**src/rtl/alu_frame_pkg.sv**
```systemverilog
// Shared definitions for the ALU frame bridge: FSM state encoding and the
// opcode values understood by the external ALU.
package alu_frame_pkg;

  typedef enum logic [3:0] {
    IDLE,
    GET_OP,
    GET_A,
    GET_B,
    EXEC,
    LATCH,
    SEND_RES,
    SEND_STAT,
    SEND_ERR
  } state_t;

  localparam logic [5:0] OP_ADD = 6'b100000;
  localparam logic [5:0] OP_SUB = 6'b100010;
  localparam logic [5:0] OP_AND = 6'b100100;
  localparam logic [5:0] OP_OR  = 6'b100101;

endpackage

```
**src/rtl/frame_timer.sv**
```systemverilog
// Inter-byte timeout for the frame receiver. Down-counter reloaded on clear;
// expired is the terminal-count compare (counter has reached zero).
module frame_timer #(
  parameter int unsigned TIMEOUT_CYC = 1000000
) (
  input  logic clk,
  input  logic reset,
  input  logic clear,
  output logic expired
);

  localparam int CNT_W = $clog2(TIMEOUT_CYC + 1);

  logic [CNT_W-1:0] cnt;

  // Reload on clear, otherwise count down and park at zero.
  always_ff @(posedge clk or negedge reset) begin
    if (!reset) begin
      cnt <= '0;
    end else if (clear) begin
      cnt <= CNT_W'(TIMEOUT_CYC);
    end else if (cnt != '0) begin
      cnt <= cnt - 1'b1;
    end
  end

  // Reset value of zero reads as expired; harmless because IDLE always clears.
  assign expired = (cnt == '0);

endmodule

```
**src/rtl/alu_frame_bridge.sv**
```systemverilog
// Bridges a byte-serial FIFO pair to an external ALU: collects a request
// frame, fires the ALU, then streams back the result and a status byte.
//
// state     | meaning
// ----------+----------------------------------------------------------
// IDLE      | hunt for start byte, discard anything else
// GET_OP    | receive opcode byte, reject if upper bits set
// GET_A     | shift in operand A bytes, MSB first
// GET_B     | shift in operand B bytes, MSB first
// EXEC      | one-cycle alu_start strobe
// LATCH     | register ALU result and flags
// SEND_RES  | write result bytes, MSB first
// SEND_STAT | write status byte {0.., carry, zero}
// SEND_ERR  | write error byte, pulse frame_err
module alu_frame_bridge
  import alu_frame_pkg::*;
#(
  parameter int                 NB_DATA     = 8,
  parameter int                 NB_OPND     = 16,
  parameter int                 NB_OP       = 6,
  parameter logic [NB_DATA-1:0] START_FSM   = 8'hFF,
  parameter int unsigned        TIMEOUT_CYC = 1000000,
  parameter logic [NB_DATA-1:0] ERR_BYTE    = 8'hEE
) (
  input  logic               clk,
  input  logic               reset,
  input  logic [NB_DATA-1:0] rx_data,
  input  logic               rx_empty,
  output logic               rx_rd,
  input  logic               tx_full,
  output logic               tx_wr,
  output logic [NB_DATA-1:0] tx_data,
  output logic [NB_OPND-1:0] alu_a,
  output logic [NB_OPND-1:0] alu_b,
  output logic [NB_OP-1:0]   alu_op,
  output logic               alu_start,
  input  logic [NB_OPND-1:0] alu_result,
  input  logic               alu_carry,
  input  logic               alu_zero,
  output logic               busy,
  output logic               frame_err
);

  localparam int N     = NB_OPND / NB_DATA;
  localparam int CNT_W = (N > 1) ? $clog2(N) : 1;

  state_t             state, state_nxt;
  logic [CNT_W-1:0]   byte_cnt;
  logic               cnt_last;
  logic [NB_OPND-1:0] a_q, b_q, res_q;
  logic [NB_OP-1:0]   op_q;
  logic               carry_q, zero_q;
  logic               pop;
  logic               tmr_clear, tmr_exp;

  frame_timer #(.TIMEOUT_CYC(TIMEOUT_CYC)) u_timer (
    .clk     (clk),
    .reset   (reset),
    .clear   (tmr_clear),
    .expired (tmr_exp)
  );

  assign cnt_last = (byte_cnt == CNT_W'(N - 1));

  // State register.
  always_ff @(posedge clk or negedge reset) begin
    if (!reset) state <= IDLE;
    else        state <= state_nxt;
  end

  // Next-state decode and the strobe/byte outputs of each state.
  always_comb begin
    state_nxt = state;
    pop       = 1'b0;
    tx_wr     = 1'b0;
    tx_data   = '0;
    alu_start = 1'b0;
    frame_err = 1'b0;
    tmr_clear = 1'b0;
    case (state)
      IDLE: begin
        tmr_clear = 1'b1;
        if (!rx_empty) begin
          pop = 1'b1;
          if (rx_data == START_FSM) state_nxt = GET_OP;
        end
      end
      GET_OP: begin
        if (tmr_exp) begin
          state_nxt = SEND_ERR;
        end else if (!rx_empty) begin
          pop       = 1'b1;
          tmr_clear = 1'b1;
          if (rx_data[NB_DATA-1:NB_OP] != '0) state_nxt = SEND_ERR;
          else                                state_nxt = GET_A;
        end
      end
      GET_A, GET_B: begin
        if (tmr_exp) begin
          state_nxt = SEND_ERR;
        end else if (!rx_empty) begin
          pop       = 1'b1;
          tmr_clear = 1'b1;
          if (cnt_last) state_nxt = (state == GET_A) ? GET_B : EXEC;
        end
      end
      EXEC: begin
        alu_start = 1'b1;
        state_nxt = LATCH;
      end
      LATCH: state_nxt = SEND_RES;
      SEND_RES: begin
        tx_data = res_q[NB_OPND-1 -: NB_DATA];
        if (!tx_full) begin
          tx_wr = 1'b1;
          if (cnt_last) state_nxt = SEND_STAT;
        end
      end
      SEND_STAT: begin
        tx_data = NB_DATA'({carry_q, zero_q});
        if (!tx_full) begin
          tx_wr     = 1'b1;
          state_nxt = IDLE;
        end
      end
      SEND_ERR: begin
        tx_data = ERR_BYTE;
        if (!tx_full) begin
          tx_wr     = 1'b1;
          frame_err = 1'b1;
          state_nxt = IDLE;
        end
      end
      default: state_nxt = IDLE;
    endcase
  end

  // Frame datapath: operand shift-in, result latch and result shift-out.
  always_ff @(posedge clk or negedge reset) begin
    if (!reset) begin
      op_q     <= '0;
      a_q      <= '0;
      b_q      <= '0;
      res_q    <= '0;
      carry_q  <= 1'b0;
      zero_q   <= 1'b0;
      byte_cnt <= '0;
    end else begin
      case (state)
        IDLE: byte_cnt <= '0;
        GET_OP: begin
          byte_cnt <= '0;
          if (pop) op_q <= rx_data[NB_OP-1:0];
        end
        GET_A, GET_B: begin
          if (pop) begin
            if (state == GET_A) a_q <= (a_q << NB_DATA) | NB_OPND'(rx_data);
            else                b_q <= (b_q << NB_DATA) | NB_OPND'(rx_data);
            byte_cnt <= cnt_last ? '0 : byte_cnt + 1'b1;
          end
        end
        LATCH: begin
          res_q   <= alu_result;
          carry_q <= alu_carry;
          zero_q  <= alu_zero;
        end
        SEND_RES: begin
          if (tx_wr) begin
            res_q    <= res_q << NB_DATA;
            byte_cnt <= cnt_last ? '0 : byte_cnt + 1'b1;
          end
        end
        default: ;
      endcase
    end
  end

  // Pop is gated by reset so a held reset never drains the RX FIFO.
  assign rx_rd  = pop & reset;
  assign alu_a  = a_q;
  assign alu_b  = b_q;
  assign alu_op = op_q;
  assign busy   = (state != IDLE);

endmodule

```
**config.mk**
```make
export PLATFORM = ihp-sg13g2
export DESIGN_NAME = alu_frame_bridge
export DESIGN_NICKNAME = d
export VERILOG_FILES = /design/src/rtl/alu_frame_pkg.sv /design/src/rtl/frame_timer.sv /design/src/rtl/alu_frame_bridge.sv
export SDC_FILE = /design/constraint.sdc
export NUM_CORES = 1
export LEC_CHECK = 0
export BUFFER_PORTS_ARGS = -buffer_cell sg13g2_buf_4
export CAP_MARGIN = 20
export CORE_ASPECT_RATIO = 0.5
export CORE_MARGIN = 30
export CORE_UTILIZATION = 25
export CTS_CLUSTER_DIAMETER = 200
export CTS_CLUSTER_SIZE = 5
export DETAILED_ROUTE_END_ITERATION = 6
export GPL_TIMING_DRIVEN = 0
export SYNTH_ARGS = -nofsm -noshare
export SYNTH_HDL_FRONTEND = slang
export SYNTH_SLANG_ARGS = --single-unit
```
**constraint.sdc**
```tcl
create_clock -name clk -period 2.6 [get_ports clk]
set_clock_uncertainty 0.1 [all_clocks]
set_input_delay 0.52 -clock clk [delete_from_list [all_inputs] [get_ports clk]]
set_output_delay 0.52 -clock clk [all_outputs]
set_load 0.01 [all_outputs]
```
# After elaboration in Yosys (flattened, before gate mapping)
# Index checks and enable logic that the tools add are counted.
dict set report classes {
  n_eq_ne 19
  n_mux 30
  n_reduce_logical 19
  bitwise 4
  n_addsub 2
}
# cell n
set op_table {}
lappend op_table {{4-bit 2-to-1 mux} 11}
lappend op_table {{20-bit 2-to-1 mux} 2}
lappend op_table {{16-bit by 8-bit OR with 16-bit output} 2}
lappend op_table {{16-bit case mux with 2 select lines} 1}
lappend op_table {{4-bit case mux with 7 select lines} 1}
lappend op_table {{8-bit case mux with 3 select lines} 1}
lappend op_table {{20-bit logical NOT} 1}
lappend op_table {{20-bit nonzero test} 1}
lappend op_table {{20-bit by 1-bit subtractor with 20-bit output (second input constant)} 1}
lappend op_table {{4-bit by 3-bit == test with 1-bit output (second input constant)} 4}
lappend op_table {{16-bit 2-to-1 mux} 1}
lappend op_table {{2-bit != test (second input constant)} 7}
lappend op_table {{1-bit 2-to-1 mux} 9}
lappend op_table {{3-bit != test (second input constant)} 3}
lappend op_table {{3-bit AND reduction} 3}
lappend op_table {{4-bit by 2-bit == test with 1-bit output (second input constant)} 2}
lappend op_table {{8-bit == test (second input constant)} 1}
lappend op_table {{8-bit AND reduction} 1}
lappend op_table {{2-bit nonzero test} 3}
lappend op_table {{2-bit OR reduction} 3}
lappend op_table {{3-bit OR reduction} 2}
lappend op_table {{4-bit by 1-bit == test with 1-bit output (second input constant)} 1}
lappend op_table {{4-bit == test (second input constant)} 1}
lappend op_table {{4-bit logical NOT} 1}
lappend op_table {{9 further kinds} 11}
dict set report word_totals {
  ff_bits 81
}

# Logic depth before layout (Yosys ltp)
# Gate-level depths: netlist (run 1).
dict set report depth {
  depth_word 6
  mapped_depth 9
  ltp_nobuf 6
}

# Modules after synthesis
# From an unflattened synthesis (run 1), not the netlist that was laid out.
dict set report hier_totals {
  hier_cells 344
  area_unflattened_um2 6980.0
}
# mod seq_area_each_um2 area_each_um2 n_inst cells_per_inst
set modules_own_cells {}
lappend modules_own_cells {alu_frame_bridge 2988.3 5132.9 1 234}
lappend modules_own_cells {frame_timer 979.8 1847.1 1 110}

# Least setup slack after synthesis (run 1)
# OpenSTA, ideal clock, no wires.
dict set report synth_timing {
  path_type {register to output}
  startpoint {register state[3]}
  endpoint {output port tx_data[2]}
  slack_ns 1.080
  t_required_ns 1.980
  path_buffers 3
  stages_incl_launch_ff 7
  arrival_ns 0.900
  cell_sequence {dfrbpq_1 > buf_8 > nand3b_1 > buf_1 > nor2_1 > buf_1 > a21o_1}
}
dict set report synth_via {
  elab_chain_cells 2
}
# element line_no
set synth_rtl {}
lappend synth_rtl {{start: declaration} alu_frame_bridge.sv:47} ;# state_t state, state_nxt;
lappend synth_rtl {{start signal: assignment} alu_frame_bridge.sv:68} ;# else state <= state_nxt;
lappend synth_rtl {{4-bit == test / 4-bit by 3-bit == test with 1-bit output (equally long branches)} alu_frame_bridge.sv:80} ;# case (state)
lappend synth_rtl {{8-bit case mux with 3 select lines (*)} alu_frame_bridge.sv:80}
lappend synth_rtl {{end: declaration} alu_frame_bridge.sv:32} ;# output logic [NB_DATA-1:0] tx_data,
# Mark *: on every way between the ends. The rest lies on a longest branch, timed or not.

# Worst setup path after layout (run 1)
dict set report layout_timing {
  startpoint {register state[3]}
  endpoint {output port tx_data[3]}
}
# Same word-level chain as after synthesis.

==> flow_summary.yaml, run 1 <==
worst_setup_path:
  critPathLaunch: "state[3]"
  r2r-start: "state[3]"
  startpoint_type: "register"
  arrival_ps: 1790
  crit_required_ps: 1980
  path_class: "reg -> out"
  endpoint_kind: "output pin"
  worstPathMaxFanout: 8
finish:
  area_growth_pct: 31.8
  final_nets: 495
  fin_area_um2: 9030
  antenna_cells: 0
  drive_gt1_frac: 0.247
  most-common-layout-cells: "buf_4, dfrbpq_1, mux2_1"
synthesis:
  synthDominantAreaCellType: "dfrbpq_1"
  synth_flop_cell: "dfrbpq_1"
  synth-seq-area-share: 0.579
  synthesis.nets: 370
  avgSynthCellArea_um2: 20.2
  yosysUniqueCellTypes: 33
  synthTopCellsByArea: "dfrbpq_1, mux2_1, a21oi_1, o21ai_1, nand2_1"
  syn_area_um2: 6850
  synth_warnings: 1
  synth-seq-cells: 81
  synth_cells: 340
  synth_top_area_frac: 0.579
timing:
  hold_viol_final: 0
  fin_crit_ps: 2410
  rsz0062_at_grt: "false"
  setup_tns_ps: 0
  maxSlewViolCount: 0
  fmax_mhz: 415
  relSlewSlack: 0.884
  finalHoldWorstSlack_ps: 182
  finalSetupViolCount: 0
  drv_fanout: 1
  worstMarginPinSlew_ps: 290
  finalCritPeriodShare: 0.926
route:
  viasPerCell: 6.11
  avgRoutedWirePerCell_um: 32.7
  drt_iter0_markers: 116
  totalWireLength_um: 15600
  drtAntennaViolNets: 0
  route.detailed.drc: 0
  drt-pass1-iter-count: 4
  routed-via-count: 2922
global_route:
  antenna_found_initial: 0
  grt_usage: 0.0407
  grt_pass1_vias: 3144
  grt_max_degree: 17
  grt_pass1_wl_um: 23300
  grt.overflow.total: 0
clock_tree:
  root_buffer: "buf_8"
  cts_sinks: 81
  holdBufCountCts: 0
  cts_resized: 0
  post-cts-setup-buffer-count: 0
  cts_buffers: 17
  cts_max_level: 4
  clock_latency_ps: 300
  clk_path_buf_depth: 2
  path_clk_slew_ps: 30
  cts_tree: "done"
floorplanning:
  dieArea_um2: 52100
  fp.dieH_um: 177
  num_rows: 30
  ios: 81
  tapCellCount: 0
  initial_utilization: 0.259
  die_w_um: 294
  coreArea_um2: 26500
power:
  power.total_mw: 5.17
  ir_drop_mv: 4.20
  power.density_nw_per_um2: 573
  leakagePower_nw: 1160
job:
  maxCapViolations: 0
placed_design:
  gp_congestion: 0.466
  placed_area_um2: 8200
  portBuffers: 80
  hpwl_um: 12600
worst_hold_path:
  hp-class: "reg -> reg"
  hp-start: "res_q[11]"
outcome:
  failed_checks: "max-fanout violations"
  status: "complete, but fails checks"
-- flip-flops by register name, indices dropped and copies added, names as in the netlist --
register	cells
byte_cnt	1
alu_b	16
zero_q	1
carry_q	1
res_q	16
u_timer.cnt	20
alu_op	6
alu_a	16
state	4
-- cell type report --
class	instances	area, um^2
Clock buffer	17	749
Multi-Input combinational cell	229	2630
Timing Repair Buffer	106	1350
Buffer	17	185
Sequential cell	81	3970
Clock inverter	15	81.6
Inverter	13	70.8
Fill cell	1678	17500
-- final timing paths --
kind                                        to  slack, ps  cells after the start
max in group asynchronous             alu_b[3]       1310                      4
worst max register to register        alu_b[9]        510                     10
worst min register to register       res_q[11]        180                      2
worst min-delay path                 res_q[11]        180                      2
worst max-delay path                tx_data[3]        190                      9
min in group asynchronous       u_timer.cnt[2]        510                      2
-- critical path, cell delays in order, from the launching register on --
cell      delay, ps
dfrbpq_1        180
buf_8            80
buf_1           130
nand3b_1        120
buf_1           150
nor2_1          250
buf_1           160
buf_1           170
a21o_1          160
buf_4           100
-- where the power goes --
part | internal [mW] | switching, mW
Sequential | 2.32 | 0.201
Combinational | 0.719 | 0.580
Clock | 0.937 | 0.416
-- synthesized netlist by cell type (4+ instances only) --
master    instances
nor4_2            4
or2_1             5
nor3_1            7
o21ai_1          24
mux2_2            5
buf_1            10
nand3_1           7
a21oi_1          25
nor2b_1          11
dfrbpq_1         81
nand2_1          23
a22oi_1           8
mux2_1           37
nand4_1           7
nand2b_1          5
nor2_1           18
inv_1            13
and2_1            7
xor2_1            7
a21o_1            9
-- per-stage QoR --
stage	setup WS (ps)	util	cells
6_report	192	0.341	478
5_1_grt	3.80	0.341	478
4_1_cts	163	0.341	478
3_5_place_dp	493	0.309	446
3_3_place_gp	611	0.302	420
2_1_floorplan	1080	-	340
-- kinds of logic after synthesis --
logic type / share of synthesized area
AOI/OAI and AO/OA: 0.101
xor gates and xnor gates: 0.0169
buffers and inverters: 0.0373
DFF: 0.579
muxes: 0.113
and+or+nand+nor: 0.154
-- routing by layer --
layer | global-route usage | up-vias | wire [um]
Metal5 | 0 | - | 0
Metal4 | 0 | 0 | 211
Metal3 | 0.0564 | 22 | 5700
Metal2 | 0.112 | 1366 | 9720
Metal1 | - | 1534 | -
(Power assumes the default switching activity.)
==> run 2, diff against run 1 <==
--- a/config.mk
+++ b/config.mk
@@ -5,6 +5,7 @@
 export SDC_FILE = /design/constraint.sdc
 export NUM_CORES = 1
 export LEC_CHECK = 0
+export ABC_AREA = 1
 export BUFFER_PORTS_ARGS = -buffer_cell sg13g2_buf_4
 export CAP_MARGIN = 20
 export CORE_ASPECT_RATIO = 0.5
@@ -14,6 +15,7 @@
 export CTS_CLUSTER_SIZE = 5
 export DETAILED_ROUTE_END_ITERATION = 6
 export GPL_TIMING_DRIVEN = 0
+export PLACE_DENSITY = 0.51
 export SYNTH_ARGS = -nofsm -noshare
 export SYNTH_HDL_FRONTEND = slang
 export SYNTH_SLANG_ARGS = --single-unit
==> run 2 against run 1 <==
The run still ends with max-fanout violations unresolved. Synthesized cell count up 29%. Non-clock buffer count fell by 1. Count of clock-buffer cells in the layout unchanged. Sequential power is essentially flat. Global-route usage up 0.057 points. Flip-flop and latch count stayed put. Clock power about the same.
==> flow_summary.yaml, run 2 <==
timing:
  drv_fanout: 1
  fin_crit_ps: 2240
  fmax_mhz: 446
  maxSlewViolCount: 0
  setup_tns_ps: 0
  relSlewSlack: 0.813
  worstMarginPinSlew_ps: 469
  rsz0062_at_grt: "false"
  fin_ws_ps: 358
  finalCritPeriodShare: 0.862
  finalSetupViolCount: 0
  finalHoldWorstSlack_ps: 189
  hold_viol_final: 0
route:
  drtAntennaViolNets: 0
  route.detailed.drc: 0
  avgRoutedWirePerCell_um: 27.2
  drt_iter0_markers: 145
  routed-via-count: 3234
  dr_wl_metal4_um: 136
  viasPerCell: 5.59
  drt-pass1-iter-count: 4
  totalWireLength_um: 15800
  wl_metal3_um: 5720
  wirelength_metal2_um: 9910
synthesis:
  syn_area_um2: 6850
  synthTopCellsByArea: "dfrbpq_1, nand2_1, o21ai_1, inv_1, nor2_1"
  synth_warnings: 1
  synth_top_area_frac: 0.579
  yosysUniqueCellTypes: 26
  yosys.cell_count.top_type: "nand2_1"
  synth_cells: 439
  synth_flop_cell: "dfrbpq_1"
  synth-seq-cells: 81
  synth-seq-area-share: 0.579
  synthDominantAreaCellType: "dfrbpq_1"
  yosys-top-cells-count: "nand2_1, dfrbpq_1, o21ai_1"
  avgSynthCellArea_um2: 15.6
  synthesis.nets: 469
finish:
  area_growth_pct: 32.0
  largest_register: "u_timer.cnt"
  final_cells: 579
  final_nets: 596
  most-common-layout-cells: "nand2_1, buf_4, dfrbpq_1"
  drive_gt1_frac: 0.197
  fillers: 1728
  utilization: 0.341
  antenna_cells: 0
  largest_reg_flops: 20
  fin_area_um2: 9050
  final_common_cell: "nand2_1"
placed_design:
  hpwl_um: 12500
  gp_congestion: 0.459
  dp.cells: 547
  placed_area_um2: 8220
  place_ws_ps: 536
  portBuffers: 80
floorplanning:
  tapCellCount: 0
  ios: 81
  fp.dieH_um: 177
  num_rows: 30
  initial_utilization: 0.259
  dieArea_um2: 52100
  die_w_um: 294
  coreArea_um2: 26500
job:
  maxCapViolations: 0
outcome:
  status: "complete, but fails checks"
  failed_checks: "max-fanout violations"
global_route:
  grt_pass1_vias: 3545
  antenna_found_initial: 0
  grt_max_degree: 17
  grt_usage: 0.0412
  grt_pass1_wl_um: 24400
  grt.overflow.total: 0
worst_setup_path:
  crit_required_ps: 1980
  path_class: "reg -> out"
  r2r_slack_ps: 550
  critPathLaunch: "u_timer.cnt[0]"
  reg2reg_to: "u_timer.cnt[8]"
  ff2ff_path_depth: 13
  endpoint: "rx_rd"
  r2r-start: "u_timer.cnt[0]"
  endpoint_kind: "output pin"
  arrival_ps: 1620
  worstPathMaxFanout: 7
  startpoint_type: "register"
power:
  power.total_mw: 5.15
  ir_drop_mv: 8.90
  leakagePower_nw: 1150
  power.density_nw_per_um2: 569
clock_tree:
  clock_latency_ps: 300
  cts_max_level: 4
  cts_tree: "done"
  path_clk_slew_ps: 30
  post-cts-setup-buffer-count: 0
  root_buffer: "buf_8"
  clk_path_buf_depth: 2
  cts_resized: 0
  cts_sinks: 81
  cts_buffers: 17
  holdBufCountCts: 0
worst_hold_path:
  hp-class: "reg -> reg"
[run 2: changes by cell type in the layout (fill, tap and decap cells not counted), moves of 5 or more]
cell / previous run / this run
nand2_1: 23 / 91
xor2_1: 7 / 2
and2_1: 7 / 1
mux2_1: 37 / 2
inv_1: 28 / 77
o21ai_1: 24 / 68
nor2b_1: 11 / 1
mux2_2: 5 / 0
a21o_1: 9 / 0
nor2_1: 18 / 40
a22oi_1: 8 / 1
nand4_1: 7 / 1
nand2b_1: 5 / 12
nand3_1: 7 / 14
[run 2: kinds of logic (layout without fill, tap and decap cells)]
logic type | Yosys count | after routing | synth area share
compound gates | 96 | 96 | 0.127
xor+xnor | 6 | 6 | 0.0127
buf+inv | 77 | 217 | 0.0696
flops | 81 | 81 | 0.579
mux | 2 | 2 | 0.00530
simple gates | 177 | 177 | 0.206
[run 2: report_power, final]
part / internal [mW] / switching (mW)
logic: 0.580 / 0.664
registers: 2.35 / 0.198
clock network: 0.937 / 0.424
[run 2: how the worst min path moves through the flow]
| stage | startpoint | to | slack [ps] | depth (start not counted) |
|---|---|---|---|---|
| floorplan | u_timer.cnt[0] | u_timer.cnt[0] | 160 | 1 |
| global placement | alu_a[13] | alu_a[13] | 180 | 2 |
| detailed placement | res_q[7] | res_q[7] | 180 | 2 |
| CTS | alu_a[8] | alu_a[8] | 190 | 2 |
| global route | alu_a[8] | alu_a[8] | 200 | 2 |
| finish | alu_a[14] | alu_a[14] | 190 | 2 |
[run 2: metal layers]
metal | share of wire | GRT usage
Metal3 | 0.36 | 0.0584
Metal5 | 0 | 0
Metal2 | 0.63 | 0.112
Metal4 | 0.0086 | 0
[run 2: layout make-up]
type	instances	area [um^2]	area share
Inverter	63	348	0.0385
Clock buffer	17	749	0.0828
Timing Repair Buffer	108	1360	0.151
Sequential cell	81	3970	0.439
Buffer	14	129	0.0142
Clock inverter	15	81.6	0.00902
Multi-Input combinational cell	281	2410	0.266
[run 2: critical path, stage by stage, from the launching register on]
cell and delay [ps]:
dfrbpq_1 200, nor2_1 100, nand2_1 120, nor3_2 190, nand4_1 440, nand3_1 140
nor2b_1 60, buf_4 80
==> run 3, diff against run 2 <==
--- a/config.mk
+++ b/config.mk
@@ -10,12 +10,12 @@
 export CAP_MARGIN = 20
 export CORE_ASPECT_RATIO = 0.5
 export CORE_MARGIN = 30
-export CORE_UTILIZATION = 25
+export CORE_UTILIZATION = 45
 export CTS_CLUSTER_DIAMETER = 200
 export CTS_CLUSTER_SIZE = 5
 export DETAILED_ROUTE_END_ITERATION = 6
 export GPL_TIMING_DRIVEN = 0
-export PLACE_DENSITY = 0.51
+export PLACE_DENSITY = 0.77
 export SYNTH_ARGS = -nofsm -noshare
 export SYNTH_HDL_FRONTEND = slang
 export SYNTH_SLANG_ARGS = --single-unit
==> run 3 against run 2 <==
The flow still finishes with violations (max-fanout violations). Combinational power is essentially flat. First-iteration DRC count grew 23%. Via count grew 1.5%. Critical path depth grew 2. Critical endpoint is now tx_data[1].
==> flow_summary.yaml, run 3 (synthesis results as in run 2) <==
outcome:
  status: "complete, but fails checks"
  failed_checks: "max-fanout violations"
worst_setup_path:
  crit_required_ps: 1980
  cpMostUsedCell: "buf_1"
  arrival_ps: 1580
  path_cells: "inv_1 > nor2_1 > nand3_1 > buf_1 > buf_1 > buf_1 > buf_1 > o21ai_1 > buf_4"
  max_stage_delay_ps: 220
  cp_slowest_cell: "dfrbpq_1"
  path_class: "reg -> out"
  endpoint_kind: "output pin"
  startpoint_type: "register"
  worstPathMaxFanout: 8
global_route:
  grt_pass1_vias: 3322
  grt_usage: 0.0580
  grt.overflow.total: 0
  grt_pass1_wl_um: 22600
  antenna_found_initial: 0
  grt_max_degree: 17
route:
  drt_iter0_markers: 179
  drt-pass1-iter-count: 4
  totalWireLength_um: 14800
  avgRoutedWirePerCell_um: 25.7
  viasPerCell: 5.68
  routed-via-count: 3283
  drtAntennaViolNets: 0
  route.detailed.drc: 0
clock_tree:
  cts_buffers: 17
  cts_resized: 0
  cts_tree: "done"
  clock_latency_ps: 300
  clk_path_buf_depth: 2
  path_clk_slew_ps: 30
  holdBufCountCts: 0
  cts_sinks: 81
  post-cts-setup-buffer-count: 0
  cts_max_level: 4
  root_buffer: "buf_8"
power:
  ir_drop_mv: 15.9
  leakagePower_nw: 452
  power.density_nw_per_um2: 570
finish:
  final_nets: 595
  drive_gt1_frac: 0.197
  antenna_cells: 0
  fin_area_um2: 9040
  largest_register: "u_timer.cnt"
  area_growth_pct: 31.9
  final_common_cell: "nand2_1"
  utilization: 0.597
  most-common-layout-cells: "nand2_1, buf_4, dfrbpq_1"
  largest_reg_flops: 20
  fillers: 790
floorplanning:
  die_w_um: 235
  num_rows: 23
  fp.dieH_um: 147
  initial_utilization: 0.452
  coreArea_um2: 15100
  tapCellCount: 0
  ios: 81
  dieArea_um2: 34500
placed_design:
  hpwl_um: 11500
  portBuffers: 80
  placed_area_um2: 8210
  gp_congestion: 0.497
timing:
  maxSlewViolCount: 0
  worstMarginPinSlew_ps: 443
  relSlewSlack: 0.823
  finalSetupViolCount: 0
  setup_tns_ps: 0
  drv_fanout: 1
  rsz0062_at_grt: "false"
  fin_crit_ps: 2200
  finalCritPeriodShare: 0.844
  fmax_mhz: 456
  hold_viol_final: 0
worst_hold_path:
  hp-class: "reg -> reg"
job:
  maxCapViolations: 0
[run 3: cell types whose count changed in the layout (fill, tap and decap cells not counted)]
cell	change
buf_1	-1
[run 3: layout make-up]
| type | count | area [um^2] | area share |
|---|---|---|---|
| Buffer | 14 | 129 | 0.0142 |
| Timing Repair Buffer | 107 | 1360 | 0.150 |
| Multi-Input combinational cell | 281 | 2410 | 0.266 |
| Sequential cell | 81 | 3970 | 0.439 |
| Inverter | 63 | 348 | 0.0385 |
| Clock inverter | 15 | 81.6 | 0.00903 |
| Clock buffer | 17 | 749 | 0.0829 |
[run 3: worst max-delay path: cells and delay by family (launching register included)]
kind                   cells  cell delay, ps
AO/OA/AOI/OAI              1             150
buffers and inverters      6             720
AND/OR/NAND/NOR            2             190
flip-flops                 1             220
[run 3: worst paths after layout]
path                                 from               to  slack, ps  cells past startpoint
max                              state[2]       tx_data[1]        400                      9
min                        u_timer.cnt[0]   u_timer.cnt[0]        190                      1
max reg2reg                u_timer.cnt[7]  u_timer.cnt[15]        540                     13
min reg2reg                u_timer.cnt[0]   u_timer.cnt[0]        190                      1
max in group asynchronous           reset  u_timer.cnt[19]       1300                      4
min in group asynchronous           reset         alu_a[5]        730                      3
[run 3: through the flow]
step / hold WS, ps / cells / worst slack (ps) / power [mW]
2_1_floorplan: 161 / 439 / 1030 / 3.15
3_3_place_gp: 180 / 519 / 666 / 3.75
3_5_place_dp: 181 / 546 / 594 / 3.82
4_1_cts: 190 / 578 / 403 / 5.19
5_1_grt: 200 / 578 / 241 / 5.39
6_report: 188 / 578 / 405 / 5.15
[run 3: per-layer routing]
layer | share of wire | wire [um] | vias to the layer above | track usage
Metal4 | 0.019 | 281 | 2 | 0
Metal3 | 0.37 | 5560 | 56 | 0.0814
Metal5 | 0.00047 | 7 | - | 0
Metal1 | - | - | 1730 | -
Metal2 | 0.61 | 8980 | 1495 | 0.159
[run 3: report_power, final]
part           internal, mW  switching (mW)
Combinational         0.580           0.667
Sequential             2.35           0.203
Clock                 0.937           0.417
